`config.mk`:
```
export PLATFORM = asap7
export DESIGN_NAME = linreg_sequencer
export DESIGN_NICKNAME = d
export VERILOG_FILES = /design/src/rtl/linreg_pkg.sv /design/src/rtl/linreg_mac.sv /design/src/rtl/linreg_sequencer.sv
export SDC_FILE = /design/constraint.sdc
export NUM_CORES = 2
export LEC_CHECK = 0
export BUFFER_PORTS_ARGS = -buffer_cell BUFx4_ASAP7_75t_R
export CELL_PAD_IN_SITES_DETAIL_PLACEMENT = 1
export CELL_PAD_IN_SITES_GLOBAL_PLACEMENT = 1
export CORE_MARGIN = 1
export CORE_UTILIZATION = 43
export CORNER = WC
export CTS_CLUSTER_DIAMETER = 10
export DETAILED_ROUTE_END_ITERATION = 8
export PLACE_DENSITY = 0.77
export SLEW_MARGIN = 20
export SYNTH_ARGS = -nofsm -noshare
export SYNTH_HDL_FRONTEND = slang
export SYNTH_HIERARCHICAL = 1
export SYNTH_MINIMUM_KEEP_SIZE = 0
export SYNTH_SLANG_ARGS = --single-unit
```
`constraint.sdc`:
```
# times in ps, capacitances in fF
create_clock -name clk -period 3640 [get_ports clk]
set_input_delay 1092 -clock clk [delete_from_list [all_inputs] [get_ports clk]]
set_output_delay 1092 -clock clk [all_outputs]
set_load 2 [all_outputs]
```
`src/rtl/linreg_pkg.sv`:
```
// Shared definitions for the linear-regression sequencer.
//   state_e    : sequencer FSM states
//   DATA_W_DEF : default datapath width
//   idx_width  : coefficient address width for a given feature count (at least 1 bit)
package linreg_pkg;

    typedef enum logic [1:0] {
        ST_IDLE = 2'd0,
        ST_LOAD = 2'd1,
        ST_MAC  = 2'd2,
        ST_DONE = 2'd3
    } state_e;

    localparam int DATA_W_DEF = 32;

    function automatic int idx_width(input int n);
        return (n <= 1) ? 1 : $clog2(n);
    endfunction

endpackage

```
`src/rtl/linreg_mac.sv`:
```
// Combinational multiply-accumulate step for the linear-regression sequencer.
// Ports:
//   acc_i  : running accumulator (signed)
//   feat_i : feature value (signed)
//   coef_i : coefficient value (signed)
//   acc_o  : acc_i + low DATA_W bits of feat_i*coef_i, wrapping
//   ovf_o  : product did not fit in DATA_W signed, or the add overflowed
module linreg_mac
    import linreg_pkg::*;
#(
    parameter int DATA_W = DATA_W_DEF
) (
    input  logic signed [DATA_W-1:0] acc_i,
    input  logic signed [DATA_W-1:0] feat_i,
    input  logic signed [DATA_W-1:0] coef_i,
    output logic signed [DATA_W-1:0] acc_o,
    output logic                     ovf_o
);

    localparam int PROD_W = 2 * DATA_W;

    function automatic logic signed [DATA_W-1:0] trunc_prod(input logic signed [PROD_W-1:0] p);
        return p[DATA_W-1:0];
    endfunction

    // The product fits only when every bit above the kept sign bit equals that sign bit.
    function automatic logic prod_ovf(input logic signed [PROD_W-1:0] p);
        logic [DATA_W:0] hi;
        hi = p[PROD_W-1:DATA_W-1];
        return !((&hi) || !(|hi));
    endfunction

    function automatic logic add_ovf(input logic signed [DATA_W-1:0] a,
                                     input logic signed [DATA_W-1:0] b,
                                     input logic signed [DATA_W-1:0] s);
        return (a[DATA_W-1] == b[DATA_W-1]) && (s[DATA_W-1] != a[DATA_W-1]);
    endfunction

    logic signed [PROD_W-1:0] prod;
    logic signed [DATA_W-1:0] prod_t;

    assign prod   = PROD_W'(feat_i) * PROD_W'(coef_i);
    assign prod_t = trunc_prod(prod);
    assign acc_o  = acc_i + prod_t;
    assign ovf_o  = prod_ovf(prod) || add_ovf(acc_i, prod_t, acc_o);

endmodule

```
`src/rtl/linreg_sequencer.sv`:
```
// Control and accumulation sequencer: price = intercept + sum(coef[i]*feat[i]).
// Ports:
//   clk, rst_n      : clock, asynchronous active-low reset
//   start_i/abort_i : begin a new inference (IDLE only) / cancel one in progress
//   busy_o          : high whenever not IDLE
//   feat_valid_i/feat_ready_o/feat_data_i : feature stream handshake
//   coef_addr_o/coef_data_i : synchronous coefficient ROM port (data one cycle after address)
//   intercept_i     : sampled with start
//   price_o/rout_o/ovf_o : last result, one-cycle update strobe, sticky overflow flag
module linreg_sequencer
    import linreg_pkg::*;
#(
    parameter int N_FEAT = 4,
    parameter int DATA_W = DATA_W_DEF,
    parameter int IDX_W  = idx_width(N_FEAT)
) (
    input  logic                     clk,
    input  logic                     rst_n,
    input  logic                     start_i,
    input  logic                     abort_i,
    output logic                     busy_o,
    input  logic                     feat_valid_i,
    output logic                     feat_ready_o,
    input  logic signed [DATA_W-1:0] feat_data_i,
    output logic        [IDX_W-1:0]  coef_addr_o,
    input  logic signed [DATA_W-1:0] coef_data_i,
    input  logic signed [DATA_W-1:0] intercept_i,
    output logic signed [DATA_W-1:0] price_o,
    output logic                     rout_o,
    output logic                     ovf_o
);

    localparam logic [IDX_W-1:0] LAST_IDX = IDX_W'(N_FEAT - 1);

    state_e                   state_q, state_d;
    logic        [IDX_W-1:0]  idx_q, idx_d;
    logic        [IDX_W-1:0]  addr_q, addr_d;
    logic signed [DATA_W-1:0] acc_q, acc_d;
    logic signed [DATA_W-1:0] feat_q, feat_d;
    logic signed [DATA_W-1:0] price_q, price_d;
    logic                     rout_q, rout_d;
    logic                     ovf_q, ovf_d;

    logic signed [DATA_W-1:0] mac_acc;
    logic                     mac_ovf;

    linreg_mac #(.DATA_W(DATA_W)) u_mac (
        .acc_i  (acc_q),
        .feat_i (feat_q),
        .coef_i (coef_data_i),
        .acc_o  (mac_acc),
        .ovf_o  (mac_ovf)
    );

    always_ff @(posedge clk or negedge rst_n) begin
        if (!rst_n) begin
            state_q <= ST_IDLE;
            idx_q   <= '0;
            addr_q  <= '0;
            acc_q   <= '0;
            feat_q  <= '0;
            price_q <= '0;
            rout_q  <= 1'b0;
            ovf_q   <= 1'b0;
        end else begin
            state_q <= state_d;
            idx_q   <= idx_d;
            addr_q  <= addr_d;
            acc_q   <= acc_d;
            feat_q  <= feat_d;
            price_q <= price_d;
            rout_q  <= rout_d;
            ovf_q   <= ovf_d;
        end
    end

    always_comb begin
        state_d = state_q;
        idx_d   = idx_q;
        addr_d  = addr_q;
        acc_d   = acc_q;
        feat_d  = feat_q;
        price_d = price_q;
        rout_d  = 1'b0;
        ovf_d   = ovf_q;
        unique case (state_q)
            ST_IDLE: begin
                if (start_i && !abort_i) begin
                    acc_d   = intercept_i;
                    idx_d   = '0;
                    addr_d  = '0;
                    ovf_d   = 1'b0;
                    state_d = ST_LOAD;
                end
            end
            ST_LOAD: begin
                if (abort_i) begin
                    ovf_d   = 1'b0;
                    state_d = ST_IDLE;
                end else if (feat_valid_i) begin
                    feat_d  = feat_data_i;
                    state_d = ST_MAC;
                end
            end
            ST_MAC: begin
                if (abort_i) begin
                    ovf_d   = 1'b0;
                    state_d = ST_IDLE;
                end else begin
                    acc_d = mac_acc;
                    ovf_d = ovf_q | mac_ovf;
                    if (idx_q == LAST_IDX) begin
                        state_d = ST_DONE;
                    end else begin
                        // Address moves here so it is stable across the whole next LOAD.
                        idx_d   = idx_q + 1'b1;
                        addr_d  = idx_q + 1'b1;
                        state_d = ST_LOAD;
                    end
                end
            end
            ST_DONE: begin
                price_d = acc_q;
                rout_d  = 1'b1;
                state_d = ST_IDLE;
            end
            default: state_d = ST_IDLE;
        endcase
    end

    assign busy_o       = (state_q != ST_IDLE);
    assign feat_ready_o = (state_q == ST_LOAD);
    assign coef_addr_o  = addr_q;
    assign price_o      = price_q;
    assign rout_o       = rout_q;
    assign ovf_o        = ovf_q;

endmodule
```
==> metrics.txt <==
# TYPE chip_impl_metric gauge
chip_impl_metric{name="cts_inserted_buffers",unit=""} 9
chip_impl_metric{name="wp_data_arrival",unit="ps"} 3130
chip_impl_metric{name="cts.repair.resized",unit=""} 0
chip_impl_metric{name="wl_per_cell",unit="µm"} 2.61
chip_impl_metric{name="ys_seq_area_share",unit="%"} 6.18
chip_impl_metric{name="r2r.worst_path.cells",unit=""} 38
chip_impl_info{name="worst_setup_path_start_kind",value="input pin"} 1
chip_impl_metric{name="initial_core_util",unit="%"} 43.5
chip_impl_metric{name="clock_tree.htree_level_count",unit=""} 3
chip_impl_info{name="most_used_flip_flop_cell_after_synthesis",value="DFFASRHQNx1_ASAP7_75t_R"} 1
chip_impl_metric{name="hold_depth",unit=""} 2
chip_impl_metric{name="wl_m3",unit="µm"} 8000
chip_impl_metric{name="ys_ff_latch",unit=""} 102
chip_impl_metric{name="sink_count_of_the_clock_tree",unit=""} 102
chip_impl_metric{name="cts_setup_buffers",unit=""} 0
chip_impl_metric{name="critPathMaxStageDelay",unit="ps"} 160
chip_impl_metric{name="place_hpwl",unit="µm"} 13100
chip_impl_info{name="clock_tree.root_cell",value="BUFx8_ASAP7_75t_R"} 1
chip_impl_metric{name="dieHeight",unit="µm"} 40.1
chip_impl_metric{name="route.detailed.vias_per_inst",unit=""} 6.98
chip_impl_metric{name="clk_latency",unit="ps"} 83
chip_impl_info{name="hold-path-endpoint",value="price_o[27]$_DFFE_PN0P_"} 1
chip_impl_metric{name="dr_total_vias",unit=""} 44200
chip_impl_info{name="timing.hold.worst.start",value="acc_q[27]$_DFFE_PN0P_"} 1
chip_impl_metric{name="place_area",unit="µm²"} 636
chip_impl_info{name="crit-reg2reg-launch",value="feat_q[11]$_DFFE_PN0P_"} 1
chip_impl_info{name="r2r-end",value="ovf_o$_DFFE_PN0P_"} 1
chip_impl_metric{name="maxClockFrequency",unit="GHz"} 0.327
chip_impl_metric{name="drv_cap",unit=""} 0
chip_impl_info{name="crit_path_end_kind",value="flip-flop"} 1
chip_impl_metric{name="post_route_cells_drive_above_1_share",unit="%"} 35.0
chip_impl_info{name="status",value="finished, final reports clean"} 1
chip_impl_metric{name="maximum_number_of_pins_on_one_net_before_global_route_repair",unit=""} 66
chip_impl_info{name="hold_path.class",value="flip-flop to flip-flop"} 1
chip_impl_metric{name="path_max_fanout",unit=""} 39
chip_impl_metric{name="layoutNonFillerInstCount",unit=""} 6332
chip_impl_metric{name="total_of_fill_cells_in_the_finished_design",unit=""} 10200
chip_impl_metric{name="timing_worst_slew_pin_value",unit="ps"} 244
chip_impl_info{name="synth_top_cell_by_area",value="FAx1_ASAP7_75t_R"} 1
chip_impl_info{name="tritoncts",value="built"} 1
chip_impl_metric{name="detail_route.iter0.violations",unit=""} 1110
chip_impl_metric{name="setup_total_negative_slack",unit="ps"} 0
chip_impl_metric{name="mappedNetlistArea",unit="µm²"} 626
chip_impl_metric{name="drt_pre_antenna_iters",unit=""} 4
chip_impl_metric{name="synthCells",unit=""} 5963
chip_impl_metric{name="fp-row-count",unit=""} 140
chip_impl_metric{name="worst_slew_margin_rel",unit="%"} 23.9
chip_impl_metric{name="finalWorstPathRequiredPeriod",unit="ps"} 3058
chip_impl_metric{name="place_inst",unit=""} 6314
chip_impl_metric{name="synthesis_to_layout_area_growth",unit="%"} 2.13
chip_impl_metric{name="post-synth-top-area-fraction",unit="%"} 33.3
chip_impl_metric{name="gp_congestion",unit=""} 0.612
chip_impl_metric{name="m2_length",unit="µm"} 5920
chip_impl_metric{name="grt_pass1_vias",unit=""} 44000
chip_impl_metric{name="n_diodes",unit=""} 0
chip_impl_info{name="most_numerous_cell_on_the_critical_path",value="FAx1_ASAP7_75t_R"} 1
chip_impl_metric{name="ioPinCount",unit=""} 139
chip_impl_metric{name="ys_async_sr_fraction",unit="%"} 100
chip_impl_metric{name="worstPathRequired",unit="ps"} 3712
chip_impl_metric{name="finalSetupViolations",unit=""} 0
chip_impl_metric{name="r2r_setup_slack",unit="ps"} 1352
chip_impl_metric{name="finalCritPeriodShare",unit="%"} 84.0
chip_impl_info{name="rsz_0062_raised_after_global_routing",value="no"} 1
chip_impl_metric{name="wl_m4",unit="µm"} 2340
chip_impl_info{name="slowest_stage",value="FAx1_ASAP7_75t_R"} 1
chip_impl_metric{name="seq_area",unit="µm²"} 38.7
chip_impl_metric{name="drt_wl_total",unit="µm"} 16500
chip_impl_metric{name="cts_max_path_buffers",unit=""} 2
chip_impl_metric{name="finalInstanceArea",unit="µm²"} 639
chip_impl_metric{name="grt_pass1_wl",unit="µm"} 25400
chip_impl_metric{name="finalNetCount",unit=""} 7097
chip_impl_info{name="timing.setup.critical_path_class",value="input pin to flip-flop"} 1
chip_impl_info{name="worst_setup_path_startpoint",value="coef_data_i[4]"} 1
chip_impl_metric{name="ctsHoldBuffers",unit=""} 0
chip_impl_metric{name="yosysWarningCount",unit=""} 33
chip_impl_metric{name="drt_drc_violations_left",unit=""} 0
chip_impl_metric{name="count_of_distinct_cell_types_in_the_synthesized_netlist",unit=""} 49
chip_impl_metric{name="path_clk_slew",unit="ps"} 29
chip_impl_metric{name="post_synth.cell_area_avg",unit="µm²"} 0.105
chip_impl_info{name="synth_area_leaders",value="FAx1_ASAP7_75t_R (33%), AND2x2_ASAP7_75t_R (15%), INVx1_ASAP7_75t_R (14%)"} 1
chip_impl_metric{name="die-width",unit="µm"} 40.1
chip_impl_metric{name="fin_worst_skew",unit="ps"} 6.75
chip_impl_metric{name="floorplan.core_area",unit="µm²"} 1440
chip_impl_metric{name="total_area_of_multi_input_combinational_cells",unit="µm²"} 478
chip_impl_metric{name="detail-route-antenna-nets",unit=""} 0
chip_impl_metric{name="finalMaxSlewViolations",unit=""} 0
chip_impl_metric{name="dieArea",unit="µm²"} 1610
chip_impl_metric{name="report.final.hold_viol_count",unit=""} 0
chip_impl_metric{name="globalRouteTotalUtil",unit="%"} 12.5
chip_impl_metric{name="grt_overflow_total",unit=""} 0
chip_impl_metric{name="io_buffer_count",unit=""} 138
## flip-flops by register name, summed over array words and instances, names as in the netlist
| signal | cells |
|---|---|
| coef_addr_o | 2 |
| state_q | 2 |
| ovf_o | 1 |
| feat_q | 32 |
| price_o | 32 |
| rout_o | 1 |
| acc_q | 32 |
## stage by stage
step / setup WS (ps) / util, % / hold WS, ps
after floorplan: 587 / - / 100
after global placement: 522 / 44.2 / 102
after detailed placement: 500 / 44.2 / 103
after CTS: 592 / 44.4 / 100
after global routing: 511 / 44.4 / 103
final: 582 / 44.4 / 98.4
## cells in the final DEF (no fill, tap or decap), drive strengths merged, types with 6 or more instances in the layout
| cell type | n |
|---|---|
| DFFASRHQN | 102 |
| XNOR2 | 232 |
| FA | 1020 |
| NAND2 | 190 |
| AND2 | 1040 |
| NAND3 | 9 |
| AO21 | 173 |
| AND5 | 7 |
| OA21 | 141 |
| OR4 | 9 |
| OA211 | 29 |
| NOR2 | 95 |
| MAJ | 123 |
| OAI21 | 16 |
| OR3 | 69 |
| AO221 | 14 |
| XOR2 | 165 |
| AOI21 | 10 |
| AND4 | 24 |
| INV | 1988 |
| OR5 | 6 |
| BUF | 197 |
| AO32 | 9 |
| TIEHI | 102 |
| OA31 | 8 |
| OR2 | 93 |
| AND3 | 85 |
## synthesized netlist by cell type, types with 10 or more instances
cell type and n:
BUFx3_ASAP7_75t_R 12, AND3x1_ASAP7_75t_R 84, FAx1_ASAP7_75t_R 1020, AO221x1_ASAP7_75t_R 14, NOR2x1_ASAP7_75t_R 95, XNOR2x2_ASAP7_75t_R 228, MAJx2_ASAP7_75t_R 123, AO21x1_ASAP7_75t_R 146
AO21x2_ASAP7_75t_R 27, AND4x1_ASAP7_75t_R 23, INVx1_ASAP7_75t_R 1982, AND2x2_ASAP7_75t_R 1037, XOR2x2_ASAP7_75t_R 164, AOI21x1_ASAP7_75t_R 10, OA211x2_ASAP7_75t_R 29, BUFx2_ASAP7_75t_R 260
OA21x2_ASAP7_75t_R 141, DFFASRHQNx1_ASAP7_75t_R 102, OAI21x1_ASAP7_75t_R 16, OR2x2_ASAP7_75t_R 93, OR3x1_ASAP7_75t_R 69, NAND2x1_ASAP7_75t_R 190
## critical path: cells and delay by family
family,cells,cell delay (ps)
buffers and inverters,8,280
AOI/OAI and AO/OA,7,322
xor gates and xnor gates,1,45
and+or+nand+nor,8,508
adders and majority gates,13,856
## how the worst max path moves through the flow
stage	slack (ps)	endpoint
2_1_floorplan	587	ovf_o$_DFFE_PN0P_
3_3_place_gp	522	ovf_o$_DFFE_PN0P_
3_5_place_dp	500	ovf_o$_DFFE_PN0P_
4_1_cts	592	ovf_o$_DFFE_PN0P_
5_1_grt	511	ovf_o$_DFFE_PN0P_
6_report	582	ovf_o$_DFFE_PN0P_
## routing by layer
| metal | vias to the layer above | share of wire, % | global-route usage [%] |
|---|---|---|---|
| M1 | 14400 | - | - |
| M2 | 26500 | 36 | 30.8 |
| M3 | 3142 | 48 | 25.1 |
| M4 | 173 | 14 | 3.99 |
| M5 | 6 | 1.7 | 1.40 |
| M6 | 0 | 0.054 | 0 |
| M7 | - | 0 | 0 |
## final cells by class
cell class	count	area share, %
tap	351	1.60
clock inverter	5	0.107
timing repair buffer	186	2.81
multi-input combinational	3591	74.8
clock buffer	11	0.306
inverter	1984	13.6
tie	102	0.698
sequential	102	6.05
## logic make-up (layout without fill, tap and decap cells)
group	after synthesis	count (layout)	synth area share (%)
fa+ha+maj	1143	1143	35.9
simple gates	1628	1628	23.1
compound gates	423	423	7.26
xor+xnor	397	397	10.2
buf+inv	2269	2186	17.4
flops	102	102	6.18
other cells	1	102	0.00699
Power is left out: the tool's default activity adds up to more than one toggle a clock period on the data nets, which glitch-free logic cannot reach.
